`config.mk`:
```
export PLATFORM = asap7
export DESIGN_NAME = reset_seq
export DESIGN_NICKNAME = d
export VERILOG_FILES = /design/src/rtl/reset_seq_pkg.sv /design/src/rtl/seq_counter.sv /design/src/rtl/reset_seq.sv
export SDC_FILE = /design/constraint.sdc
export NUM_CORES = 1
export LEC_CHECK = 0
export ABC_AREA = 1
export BUFFER_PORTS_ARGS = -buffer_cell BUFx2_ASAP7_75t_R
export CAP_MARGIN = 15
export CORE_ASPECT_RATIO = 0.7
export CORE_MARGIN = 1.2
export CORE_UTILIZATION = 40
export CORNER = BC
export CTS_CLUSTER_DIAMETER = 15
export DETAILED_ROUTE_END_ITERATION = 6
export GPL_TIMING_DRIVEN = 0
export PLACE_DENSITY = 0.58
export SYNTH_ARGS = -nofsm -noshare
export SYNTH_HDL_FRONTEND = slang
export SYNTH_SLANG_ARGS = --single-unit
```
`constraint.sdc`:
```
# times in ps, capacitances in fF
create_clock -name clk -period 171 [get_ports clk]
set_input_delay 0 -clock clk [delete_from_list [all_inputs] [get_ports clk]]
set_output_delay 0 -clock clk [all_outputs]
set_load 0.5 [all_outputs]
```
`src/rtl/reset_seq_pkg.sv`:
```
// Shared types and default constants for the reset sequencer.
// Pure declarations; no logic, no latency.
package reset_seq_pkg;

  typedef enum logic [1:0] {
    HOLD  = 2'd0,
    STAGE = 2'd1,
    RUN   = 2'd2
  } state_e;

  localparam int DEF_HOLD_CYCLES = 16;
  localparam int DEF_NUM_OUT     = 4;
  localparam int DEF_GAP_CYCLES  = 4;

  function automatic int max_int(input int a, input int b);
    return (a > b) ? a : b;
  endfunction

endpackage

```
`src/rtl/seq_counter.sv`:
```
// Saturating up-counter with clear/load/enable and a compare against tc_val_i.
// Count updates one cycle after enable; tc_o is a compare on the registered count.
module seq_counter #(
  parameter int W = 5
) (
  input  logic         clk,
  input  logic         reset,
  input  logic         clr_i,
  input  logic         en_i,
  input  logic         load_i,
  input  logic [W-1:0] load_val_i,
  input  logic [W-1:0] tc_val_i,
  output logic         tc_o
);

  logic [W-1:0] cnt_q, cnt_d;

  // Clear beats load beats increment; saturate instead of wrapping.
  always_comb begin
    cnt_d = cnt_q;
    if (clr_i)
      cnt_d = '0;
    else if (load_i)
      cnt_d = load_val_i;
    else if (en_i && (cnt_q != '1))
      cnt_d = cnt_q + W'(1);
  end

  always_ff @(posedge clk) begin
    if (reset)
      cnt_q <= '0;
    else
      cnt_q <= cnt_d;
  end

  assign tc_o = (cnt_q == tc_val_i);

endmodule

```
`src/rtl/reset_seq.sv`:
```
// Power-on / software reset sequencer: hold all outputs low, then release them one by one.
// All outputs are flops; a release lands on the edge the hold/gap count expires.
module reset_seq
  import reset_seq_pkg::*;
#(
  parameter int HOLD_CYCLES = DEF_HOLD_CYCLES,
  parameter int NUM_OUT     = DEF_NUM_OUT,
  parameter int GAP_CYCLES  = DEF_GAP_CYCLES
) (
  input  logic               clk,
  input  logic               reset,
  input  logic               sw_rst_req,
  output logic [NUM_OUT-1:0] rst_n_out,
  output logic               busy,
  output logic               done
);

  localparam int CNT_W = $clog2(max_int(HOLD_CYCLES, GAP_CYCLES) + 1);
  localparam int IDX_W = $clog2(NUM_OUT + 1);

  state_e             state_q, state_d;
  logic [NUM_OUT-1:0] rst_n_q, rst_n_d;
  logic [IDX_W-1:0]   idx_q, idx_d;
  logic               busy_q, busy_d;
  logic               done_q, done_d;
  logic               cnt_clr, cnt_en, cnt_tc;
  logic [CNT_W-1:0]   tc_val;

  assign tc_val = (state_q == HOLD) ? CNT_W'(HOLD_CYCLES - 1) : CNT_W'(GAP_CYCLES - 1);

  seq_counter #(.W(CNT_W)) u_cnt (
    .clk        (clk),
    .reset      (reset),
    .clr_i      (cnt_clr),
    .en_i       (cnt_en),
    .load_i     (1'b0),
    .load_val_i ('0),
    .tc_val_i   (tc_val),
    .tc_o       (cnt_tc)
  );

  always_comb begin
    state_d = state_q;
    rst_n_d = rst_n_q;
    idx_d   = idx_q;
    busy_d  = busy_q;
    done_d  = 1'b0;
    cnt_clr = 1'b0;
    cnt_en  = 1'b0;
    case (state_q)
      HOLD: begin
        if (sw_rst_req) begin
          cnt_clr = 1'b1;
        end else if (cnt_tc) begin
          rst_n_d = NUM_OUT'(1);
          idx_d   = IDX_W'(1);
          cnt_clr = 1'b1;
          if (NUM_OUT == 1) begin
            state_d = RUN;
            busy_d  = 1'b0;
            done_d  = 1'b1;
          end else begin
            state_d = STAGE;
          end
        end else begin
          cnt_en = 1'b1;
        end
      end
      STAGE: begin
        if (sw_rst_req) begin
          state_d = HOLD;
          rst_n_d = '0;
          idx_d   = '0;
          busy_d  = 1'b1;
          cnt_clr = 1'b1;
        end else if (cnt_tc) begin
          // idx_q is the next bit to release, so the output stays a thermometer code.
          rst_n_d = rst_n_q | (NUM_OUT'(1) << idx_q);
          idx_d   = idx_q + IDX_W'(1);
          cnt_clr = 1'b1;
          if (idx_q == IDX_W'(NUM_OUT - 1)) begin
            state_d = RUN;
            busy_d  = 1'b0;
            done_d  = 1'b1;
          end
        end else begin
          cnt_en = 1'b1;
        end
      end
      RUN: begin
        if (sw_rst_req) begin
          state_d = HOLD;
          rst_n_d = '0;
          idx_d   = '0;
          busy_d  = 1'b1;
          cnt_clr = 1'b1;
        end
      end
      default: begin
        state_d = HOLD;
        rst_n_d = '0;
        idx_d   = '0;
        busy_d  = 1'b1;
        cnt_clr = 1'b1;
      end
    endcase
  end

  always_ff @(posedge clk) begin
    if (reset) begin
      state_q <= HOLD;
      rst_n_q <= '0;
      idx_q   <= '0;
      busy_q  <= 1'b1;
      done_q  <= 1'b0;
    end else begin
      state_q <= state_d;
      rst_n_q <= rst_n_d;
      idx_q   <= idx_d;
      busy_q  <= busy_d;
      done_q  <= done_d;
    end
  end

  assign rst_n_out = rst_n_q;
  assign busy      = busy_q;
  assign done      = done_q;

endmodule

```
==> results of run 1 <==
[flip-flops by register name, indices dropped and copies added (netlist names)]
| name | flops |
|---|---|
| rst_n_out | 4 |
| done | 1 |
| idx_q | 3 |
| state_q | 2 |
| u_cnt.cnt_q | 5 |
| busy | 1 |
[power by group]
part | switching (mW) | leakage (nW) | internal (mW)
registers | 0.00487 | 2.82 | 0.149
logic | 0.0591 | 12.1 | 0.0460
clock network | 0.0493 | 0.217 | 0.0379
total | 0.113 | 15.2 | 0.233
[worst paths after layout]
check                           depth (start not counted)                          end  slack, ps
worst min register to register                          1  u_cnt.cnt_q[4]$_SDFFE_PP0P_         43
worst max register to register                          7  u_cnt.cnt_q[2]$_SDFFE_PP0P_         -3
worst min-delay path                                    5              done$_SDFF_PP0_          7
worst max-delay path                                    7  u_cnt.cnt_q[2]$_SDFFE_PP0P_         -3
[kinds of logic (layout without fill, tap and decap cells)]
| logic type | Yosys count | after routing | synth area share |
|---|---|---|---|
| simple gates | 41 | 41 | 0.313 |
| compound gates | 43 | 43 | 0.291 |
| flops | 16 | 16 | 0.288 |
| buf+inv | 25 | 60 | 0.0783 |
| xor+xnor | 3 | 3 | 0.0297 |
[cell type report]
type / count / area (µm²) / area share
buffer: 4 / 0.365 / 0.0173
clock buffer: 4 / 0.335 / 0.0160
inverter: 21 / 1.05 / 0.0499
multi-input combinational: 87 / 10.5 / 0.500
sequential: 16 / 4.74 / 0.225
tap: 38 / 1.11 / 0.0527
timing repair buffer: 31 / 2.92 / 0.139
[per-stage QoR]
stage          hold WS [ps]   util  TNS, ps  setup WS (ps)
5_1_grt                7.08  0.542     -123          -12.9
4_1_cts                5.19  0.529    -8.74          -2.87
3_3_place_gp           22.0  0.462     -212          -17.9
3_5_place_dp           22.1  0.462     -249          -21.5
6_report               6.89  0.542    -17.6          -3.37
2_1_floorplan          7.83      -    -30.9          -5.19
[placed cells by master (no fill, tap or decap), types with 6 or more instances in the layout]
master	n
NAND2x1_ASAP7_75t_R	6
OAI21x1_ASAP7_75t_R	13
INVx1_ASAP7_75t_R	17
DFFHQNx1_ASAP7_75t_R	11
AOI21x1_ASAP7_75t_R	17
AO21x1_ASAP7_75t_R	8
BUFx3_ASAP7_75t_R	15
NAND3x1_ASAP7_75t_R	12
BUFx6f_ASAP7_75t_R	7
BUFx2_ASAP7_75t_R	16
[metal layers]
metal,GRT usage,share of wire,wire length (µm),vias up
M6,0,0,0,0
M3,0.0976,0.47,142,50
M4,0.0216,0.083,25,6
M1,-,-,-,494
M5,0.00790,0.010,3,0
M2,0.124,0.43,130,643
M7,0,0,0,-
[timing repair]
| item | CTS | global route |
|---|---|---|
| resized for setup | 8 | 7 |
| pin swaps | 11 | 8 |
| hold endpoints to repair | 14 | 0 |
| hold buffers | 2 | 0 |
| setup buffers | 18 | 3 |
| endpoints found under the setup margin | 14 | 15 |
[tightest hold or removal path, stage by stage]
cell                delay (ps)
BUFx2_ASAP7_75t_R           10
BUFx2_ASAP7_75t_R           12
BUFx2_ASAP7_75t_R           12
INVx1_ASAP7_75t_R            6
AND4x2_ASAP7_75t_R          13
==> run summary, run 1 <==
* **TritonCTS Buffers** 3
* **Max Root-Sink Buffers** 2
* **top post-synthesis cells by count** INVx1_ASAP7_75t_R (19), AOI21x1_ASAP7_75t_R (17), DFFHQNx1_ASAP7_75t_R (16), NAND3x1_ASAP7_75t_R (13), OAI21x1_ASAP7_75t_R (13)
* **post-route antenna net violation count** 0
* **number of levels the H-tree was split into** 1
* **count of endpoints failing setup in the final report** 12
* **area of the core region** 38.8 µm²
* **number of top-level pins** 9
* **Cell Rows** 19
* **Syn. warnings** 1
* **Via density** 5.94
* **First DRT Iteration DRCs** 23
* **antenna cell count** 0
* **flop and latch count out of synthesis** 16
* **Final Non-Filler Cells** 201
* **cell count after synthesis** 128
* **CTS clock-pin slew for the worst setup and hold paths** 22 ps
* **LEAKAGE** 15.2 nW
* **worst-margin pin slew** 49.2 ps
* **post-synthesis net count** 131
* **Async SR Flop Fraction** 0
* **max frequency** 5.73 GHz
* **sum of routed wire length over all layers** 300 µm
* **Yosys top cell by area** DFFHQNx1_ASAP7_75t_R
* **maxcap violations** 0
* **class of the tightest hold or removal check** input pin to flip-flop
* **fraction of final layout cells sized beyond drive strength 1** 0.411
* **Die Span Y** 7.72 µm
* **share of synthesized area occupied by flip-flops and latches** 0.288
* **capturing element type of the critical path** flip-flop
* **Layout fillers** 203
* **highest-delay cell along the critical path** DFFHQNx2_ASAP7_75t_R
* **wire per inst** 1.49 µm
* **most common cell in the netlist** INVx1_ASAP7_75t_R
* **top_reg_cell synth** DFFHQNx1_ASAP7_75t_R
* **critical path launch point type** flip-flop
* **pin count of the biggest net entering global routing** 11
* **global-route wire length before repair** 517 µm
* **post-synthesis area per instance** 0.127 µm²
* **PortBufs** 8
* **Nets** 167
* **Final Wtd Congestion** 0.499
* **worst skew pair latency** 33 ps
* **instance area at placement** 17.9 µm²
* **# placed instances** 174
* **Critical Path Start** u_cnt.cnt_q[3]$_SDFFE_PP0P_
* **violations in the final reports** setup timing
* **final cycle utilization of the critical path** 1.02
* **CTS tree** done
* **top-area cell type share of the netlist area** 0.288
* **starting utilization of the core area** 0.418
* **Detailed Routing Iterations Pass 1** 3
* **Synth Cell Area** 16.2 µm²
* **data required time of the worst path** 194 ps
* **Worst Min Path Start** reset
* **maximum fanout encountered on the critical timing path** 8
* **leading cell types by total area after synthesis** DFFHQNx1_ASAP7_75t_R (29%), NAND3x1_ASAP7_75t_R (13%), AOI21x1_ASAP7_75t_R (12%), OAI21x1_ASAP7_75t_R (9.4%), INVx1_ASAP7_75t_R (5.1%)
* **unrepaired setup endpoints after global routing** true
* **summed area of non-filler cells in the final layout** 21.0 µm²
* **worst clock skew** 2.69 ps
* **largest incremental delay on the critical path** 52 ps
* **number of global-route vias before repair** 1146
* **kind of cell adding the most delay to the critical path** compound AO/OA/AOI/OAI gates
* **clock sink count** 16
* **power density cells** 16500 nW/µm²
* **worst max-slew margin expressed relative to the limit** 0.846
* **estimated wirelength of the detail-placed design** 207 µm
* **IR Drop Worst-Case VDD** 0.00404 V
* **Total Power** 0.346 mW
* **master cell of the clock root buffer** BUFx2_ASAP7_75t_R
* **Setup WS post-layout** -3.37 ps
* **Final Hold Fails** 0
* **count of final max-slew check failures** 0
* **die boundary width** 10.0 µm
* **detailed-route via count** 1193
* **path type of the worst setup path** flip-flop to flip-flop
* **CP Cell Sequence** NAND2x1, INVx1, NAND2x1, AOI21x1, NOR2x2, OAI21x1, AOI21x1
* **outcome** complete, but fails checks
* **Worst Path Buf+Inv** 1
* **Total Die Area** 77.3 µm²
* **Synth cell types** 21
* **Reg2Reg Launch Point** u_cnt.cnt_q[3]$_SDFFE_PP0P_
* **arrival time of the worst setup path** 198 ps
* **count of unresolved DRC violations after routing** 0
* **area growth from synthesis to layout** 29.8%
* **GRT Util Overall** 0.0517
* **Congestion Overflow GR** 0
* **post-layout min period** 174 ps
Power figures use the tool's default switching activity.
==> run 2: changes to the inputs <==
BUFFER_PORTS_ARGS = not set   (was -buffer_cell BUFx2_ASAP7_75t_R)
CORE_UTILIZATION = 35   (was 40)
DONT_BUFFER_PORTS = 1   (was not set)
PLACE_DENSITY = 0.5   (was 0.58)
==> run summary, run 2 (synthesized netlist as in run 1, its figures left out) <==
* **outcome** complete, but fails checks
* **violations in the final reports** setup timing
* **post-route antenna net violation count** 0, unchanged
* **count of final max-slew check failures** 0, unchanged
* **Layout fillers** 232, +14%
* **most common cell after layout, fill and taps aside** INVx1_ASAP7_75t_R
* **final-layout worst hold slack** 2.53 ps, -4.36 ps
* **arrival time of the worst setup path** 199 ps, +2 ps
* **GRT Util Overall** 0.0472, -0.00451
* **area growth from synthesis to layout** 26.5%
* **Nets** 163, -2.4%
* **Total Die Area** 85.2 µm², +10%
* **clock sink count** 16, unchanged
* **Final Wtd Congestion** 0.508, +1.9%
* **number of levels the H-tree was split into** 1, unchanged
* **worst max-slew margin expressed relative to the limit** 0.847, about the same
* **critical path launch point type** flip-flop
* **master cell of the clock root buffer** BUFx2_ASAP7_75t_R
* **Final Hold Fails** 0, unchanged
* **largest register by flop count** u_cnt.cnt_q
* **setup slack of the most critical reg-to-reg path** -6 ps, -2 ps
* **post-layout min period** 177 ps, +2.14 ps
* **number of global-route vias before repair** 1142, -0.35%
* **CTS clock-pin slew for the worst setup and hold paths** 22 ps, about the same
* **Reg2Reg Launch Point** state_q[0]$_SDFFE_PP0P_
* **most frequent cells in the layout** INVx1_ASAP7_75t_R (18), AOI21x1_ASAP7_75t_R (17), BUFx2_ASAP7_75t_R (16)
* **end point of the most critical hold path** state_q[1]$_SDFFE_PP0P_
* **TritonCTS Buffers** 3, unchanged
* **power density cells** 16400 nW/µm², -0.57%
* **Max Root-Sink Buffers** 2, unchanged
* **max frequency** 5.67 GHz, -1.2%
* **data required time of the worst path** 194 ps, about the same
* **First DRT Iteration DRCs** 17, -26%
* **antenna cell count** 0, unchanged
* **Cell Rows** 20, +1
* **IR Drop Worst-Case VDD** 0.00376 V, -6.8%
* **detailed-route via count** 1191, -0.17%
* **Via density** 5.98, +0.84%
* **Detailed Routing Iterations Pass 1** 2, -1
* **Worst Hold Path Cells** 4, -1
* **Congestion Overflow GR** 0, unchanged
* **global-route wire length before repair** 510 µm, -1.4%
* **worst reg2reg path endpoint** u_cnt.cnt_q[4]$_SDFFE_PP0P_
* **LEAKAGE** 14.1 nW, -6.9%
* **Worst Min Path Start** sw_rst_req
* **worst clock skew** 2.62 ps, -0.0676 ps
* **worst skew pair latency** 34 ps, about the same
* **fraction of final layout cells sized beyond drive strength 1** 0.384, -0.0274
* **worst-margin pin slew** 49.1 ps, -0.157 ps
* **area of the core region** 43.4 µm², +12%
* **Largest register FFs** 5, unchanged
* **Setup WS post-layout** -5.51 ps, -2.14 ps
* **Register-to-Register Path Depth** 6, -1
* **estimated wirelength of the detail-placed design** 209 µm, +0.82%
* **total negative setup slack** -34.7 ps, -17.1 ps
* **starting utilization of the core area** 0.373, -0.0448
* **setup slack at placement** -19.0 ps, +2.46 ps
* **wire per inst** 1.56 µm, +4.7%
* **Total Power** 0.335 mW, -3.1%
* **pin count of the biggest net entering global routing** 11, unchanged
* **maximum fanout encountered on the critical timing path** 8, unchanged
* **CTS tree** done
* **count of unresolved DRC violations after routing** 0, unchanged
* **unrepaired setup endpoints after global routing** true
* **maxcap violations** 0, unchanged
* **path type of the worst setup path** flip-flop to flip-flop
* **capturing element type of the critical path** flip-flop
* **die boundary width** 10.5 µm, +5.2%
* **count of endpoints failing setup in the final report** 11, -1
* **Die Span Y** 8.09 µm, +4.8%
* **Final Core Density** 0.471, -0.0706
* **PortBufs** 0, -8
* **class of the tightest hold or removal check** input pin to flip-flop
* **final cycle utilization of the critical path** 1.03, +0.0125
* **number of top-level pins** 9, unchanged
* **sum of routed wire length over all layers** 311 µm, +3.7%
-- run 2: power by group --
group	total, mW	switching, mW	internal, mW	leakage [nW]
sequential	0.155	0.00579	0.149	2.82
clock	0.0797	0.0484	0.0313	0.174
combinational	0.101	0.0571	0.0437	11.1
-- run 2: how the worst max path moves through the flow --
stage	start	endpoint	slack, ps	cells past startpoint
2_1_floorplan	state_q[0]$_SDFFE_PP0P_	state_q[0]$_SDFFE_PP0P_	-5	6
3_3_place_gp	state_q[0]$_SDFFE_PP0P_	state_q[0]$_SDFFE_PP0P_	-19	6
3_5_place_dp	state_q[0]$_SDFFE_PP0P_	u_cnt.cnt_q[2]$_SDFFE_PP0P_	-19	6
4_1_cts	state_q[1]$_SDFFE_PP0P_	rst_n_out[0]$_SDFFE_PP0P_	-3	8
5_1_grt	state_q[0]$_SDFFE_PP0P_	u_cnt.cnt_q[1]$_SDFFE_PP0P_	-13	6
6_report	state_q[0]$_SDFFE_PP0P_	u_cnt.cnt_q[4]$_SDFFE_PP0P_	-6	6
-- run 2: stage by stage --
step	instances	instance area, µm²
2_1_floorplan	128	16.2
3_3_place_gp	168	17.4
3_5_place_dp	168	17.4
4_1_cts	194	19.7
5_1_grt	199	20.5
6_report	199	20.5
-- run 2: timing repair --
action / 4_1_cts / 5_1_grt
hold endpoints to repair: 15 / 1
endpoints found under the setup margin: 14 / 15
pin swaps: 9 / 7
gates resized for setup: 3 / 9
hold buffers: 8 / 1
setup buffers: 14 / 4
-- run 2: critical path: stages, from the launching register on --
cell                  delay (ps)
DFFHQNx2_ASAP7_75t_R          58
AND2x4_ASAP7_75t_R            23
NAND2x2_ASAP7_75t_R            8
AOI21x1_ASAP7_75t_R           18
NOR2x2_ASAP7_75t_R            19
OAI21x1_ASAP7_75t_R           22
AOI21x1_ASAP7_75t_R           14
-- run 2: final cells by class --
class                      instances  area (µm²)  area share
timing repair buffer              27        2.46       0.120
multi-input combinational         87        10.5       0.510
tap                               40        1.17      0.0569
clock buffer                       4       0.292      0.0142
buffer                             4       0.365      0.0178
inverter                          21        1.01      0.0491
sequential                        16        4.74       0.231
-- run 2: per-layer routing --
metal	up-vias	GRT usage	routed length [µm]
M7	-	0	0
M3	48	0.0838	137
M6	0	0	0
M1	486	-	-
M5	0	0.0118	6
M2	649	0.113	139
M4	8	0.0217	27
==> run 3: changes to the inputs <==
CAP_MARGIN = 40   (was 15)
PLACE_DENSITY = 0.48   (was 0.5)
SYNTH_HIERARCHICAL = 1   (was not set)
SYNTH_MINIMUM_KEEP_SIZE = 0   (was not set)
clock period = 210 ps   (was 171 ps; I/O delays follow)
==> run summary, run 3 <==
* **outcome** complete, but fails checks
* **violations in the final reports** setup timing
* **number of top-level pins** 9, unchanged
* **antenna cell count** 0, unchanged
* **Worst Min Path Start** sw_rst_req
* **total negative setup slack** -5.69 ps, +29.0 ps
* **Via density** 5.45, -8.9%
* **Final Wtd Congestion** 0.528, +3.8%
* **M3 WL post-DR** 118 µm, -14%
* **number of levels the H-tree was split into** 1, unchanged
* **First DRT Iteration DRCs** 10, -7
* **LEAKAGE** 13.0 nW, -8.4%
* **Congestion Overflow GR** 0, unchanged
* **class of the tightest hold or removal check** input pin to flip-flop
* **Final Core Density** 0.453, -0.0182
* **flop and latch count out of synthesis** 16, unchanged
* **final cycle utilization of the critical path** 1.01, -0.0186
* **power density cells** 11900 nW/µm², -27%
* **Nets** 165, +1.2%
* **sum of routed wire length over all layers** 292 µm, -6.1%
* **Async SR Flop Fraction** 0, unchanged
* **path type of the worst setup path** flip-flop to flip-flop
* **Sw Share** 0.291, -0.0407
* **Die Span Y** 8.19 µm, +1.2%
* **top-area cell type share of the netlist area** 0.278, -0.0100
* **area of the core region** 44.3 µm², +2.0%
* **die boundary width** 10.7 µm, +1.4%
* **cell count after synthesis** 139, +8.6%
* **worst-margin pin slew** 49.7 ps, +0.596 ps
* **clock sink count** 16, unchanged
* **Synth Cell Area** 16.8 µm², +3.6%
* **final-layout worst hold slack** 1.64 ps, -0.886 ps
* **count of final max-slew check failures** 0, unchanged
* **number of global-route vias before repair** 1028, -10%
* **estimated wirelength of the detail-placed design** 226 µm, +8.2%
* **Yosys top cell by area** DFFHQNx1_ASAP7_75t_R
* **wire per inst** 1.45 µm, -7.0%
* **worst max-slew margin expressed relative to the limit** 0.845, -0.00186
* **Detailed Routing Iterations Pass 1** 2, unchanged
* **arrival time of the worst setup path** 237 ps, +38 ps
* **largest register by flop count** u_cnt/cnt_q
* **Storage cell area** 4.71 µm², -0.62%
* **share of synthesized area occupied by flip-flops and latches** 0.278, -0.0100
* **critical path launch point type** flip-flop
* **Final Hold Fails** 0, unchanged
* **# placed instances** 186, +11%
* **master cell of the clock root buffer** BUFx2_ASAP7_75t_R
* **PortBufs** 0, unchanged
* **pin count of the biggest net entering global routing** 11, unchanged
* **detailed-route via count** 1096, -8.0%
* **top post-synthesis cells by count** AOI21x1_ASAP7_75t_R (20), INVx1_ASAP7_75t_R (20), DFFHQNx1_ASAP7_75t_R (16), NOR2x1_ASAP7_75t_R (12), NAND2x1_ASAP7_75t_R (8)
* **Syn. warnings** 33, +32
* **area growth from synthesis to layout** 19.7%
* **global-route wire length before repair** 489 µm, -4.1%
* **TritonCTS Buffers** 3, unchanged
* **top_reg_cell synth** DFFHQNx1_ASAP7_75t_R
* **maximum fanout encountered on the critical timing path** 7, -1
* **Synth cell types** 26, +24%
* **M4 Routed Length** 25 µm, -7.4%
* **setup slack of the most critical reg-to-reg path** -3 ps, +3 ps
* **IR Drop Worst-Case VDD** 0.00304 V, -19%
* **Final Non-Filler Cells** 201, +1.0%
* **CTS tree** done
* **Total Power** 0.240 mW, -29%
* **maxcap violations** 0, unchanged
* **Layout fillers** 250, +7.8%
* **count of unresolved DRC violations after routing** 0, unchanged
* **data required time of the worst path** 235 ps, +41 ps
* **Largest register FFs** 5, unchanged
* **Total Die Area** 87.5 µm², +2.6%
* **most frequent cells in the layout** AOI21x1_ASAP7_75t_R (20), INVx1_ASAP7_75t_R (19), DFFHQNx1_ASAP7_75t_R (13)
* **part of the power in registers** 0.507, +0.045
* **leading cell types by total area after synthesis** DFFHQNx1_ASAP7_75t_R (28%), AOI21x1_ASAP7_75t_R (14%), NAND3x1_ASAP7_75t_R (6.7%), NOR2x1_ASAP7_75t_R (6.3%), XOR2x2_ASAP7_75t_R (5.7%)
* **CTS clock-pin slew for the worst setup and hold paths** 23 ps, about the same
* **max frequency** 4.70 GHz, -17%
* **worst skew pair latency** 33 ps, about the same
* **Routed M2 length** 147 µm, +5.8%
* **GRT Util Overall** 0.0436, -0.00360
* **Max Root-Sink Buffers** 2, unchanged
* **Switching Power** 0.0698 mW, -37%
* **share of power burned in the clock network** 0.295, +0.057
* **Setup WS post-layout** -2.87 ps, +2.64 ps
* **post-layout min period** 213 ps, +36.4 ps
* **combinational share of power** 0.199, -0.101
* **Cell Rows** 20, unchanged
* **post-route antenna net violation count** 0, unchanged
* **cell internal pwr** 0.170 mW, -24%
* **worst clock skew** 2.58 ps, -0.0465 ps
* **starting utilization of the core area** 0.379, +0.00582
* **fraction of final layout cells sized beyond drive strength 1** 0.348, -0.0358
* **Critical Path Start** state_q[1]$_SDFFE_PP0P_
* **Reg2Reg Launch Point** state_q[1]$_SDFFE_PP0P_
* **capturing element type of the critical path** flip-flop
* **most common cell after layout, fill and taps aside** AOI21x1_ASAP7_75t_R
* **post-synthesis area per instance** 0.121 µm², -4.6%
* **footprint of the multi-input gates** 11.1 µm², +6.6%
* **count of endpoints failing setup in the final report** 4, -7
* **unrepaired setup endpoints after global routing** true
run 3: through the flow:
step / cell area (µm²) / worst slack (ps)
6_report: 20.1 / -2.87
2_1_floorplan: 17.5 / -26.4
5_1_grt: 20.1 / -9.08
4_1_cts: 20.0 / -2.77
3_5_place_dp: 18.6 / -35.9
3_3_place_gp: 18.6 / -35.0
run 3: worst paths after layout:
path                                                   to  cells past startpoint
worst max-delay path            rst_n_out[3]$_SDFFE_PP0P_                      9
worst min register to register  rst_n_out[3]$_SDFFE_PP0P_                      1
worst max register to register  rst_n_out[3]$_SDFFE_PP0P_                      9
worst min-delay path                idx_q[1]$_SDFFE_PP0P_                      5
run 3: critical path, stage by stage (launching register included):
cell	delay, ps
DFFHQNx2_ASAP7_75t_R	47
AND2x4_ASAP7_75t_R	18
XOR2x2_ASAP7_75t_R	24
AND5x2_ASAP7_75t_R	33
NOR2x2_ASAP7_75t_R	12
NAND2x2_ASAP7_75t_R	12
NAND2x2_ASAP7_75t_R	10
NOR2x2_ASAP7_75t_R	21
NAND3x2_ASAP7_75t_R	13
AOI21x1_ASAP7_75t_R	9
run 3: metal layers:
metal  vias up  GRT usage  part of all wire
M1         477          -                 -
M2         580      0.113              0.50
M3          36     0.0712              0.40
M4           3     0.0251             0.086
M5           0    0.00435            0.0034
M6           0          0                 0
M7           -          0                 0
run 3: cells by family (layout without fill, tap and decap cells):
logic type / Yosys count / in the layout / share of synthesized area
buffers and inverters: 27 / 42 / 0.0834
and+or+nand+nor: 52 / 52 / 0.337
xor gates and xnor gates: 6 / 6 / 0.0573
DFF: 16 / 16 / 0.278
other: 2 / 9 / 0.00521
AOI/OAI and AO/OA: 36 / 36 / 0.239
run 3: power groups by stage:
| stage | Sequential [mW] | Clock [mW] | Combinational, mW |
|---|---|---|---|
| 6_report | 0.121 | 0.0706 | 0.0477 |
| 5_1_grt | 0.122 | 0.0752 | 0.0499 |
| 2_1_floorplan | 0.126 | 0 | 0.0398 |
| 3_5_place_dp | 0.126 | 0 | 0.0426 |
| 3_3_place_gp | 0.126 | 0 | 0.0423 |
| 4_1_cts | 0.121 | 0.0729 | 0.0473 |
run 3: what timing repair did:
item	4_1_cts	5_1_grt
resized for setup	5	1
pin swaps	10	15
gates cloned	0	0
setup buffers	5	0
endpoints found under the hold margin	12	0
hold buffers	7	0
setup endpoints to repair	15	14
run 3: layout make-up:
| class | instances | share of cell area |
|---|---|---|
| clock buffers | 4 | 0.0167 |
| tie cells | 9 | 0.0196 |
| plain buffers | 3 | 0.0131 |
| well taps | 40 | 0.0581 |
| inverters | 23 | 0.0537 |
| multi-input cells | 94 | 0.554 |
| flip-flops and latches | 16 | 0.234 |
| repair buffers | 12 | 0.0501 |
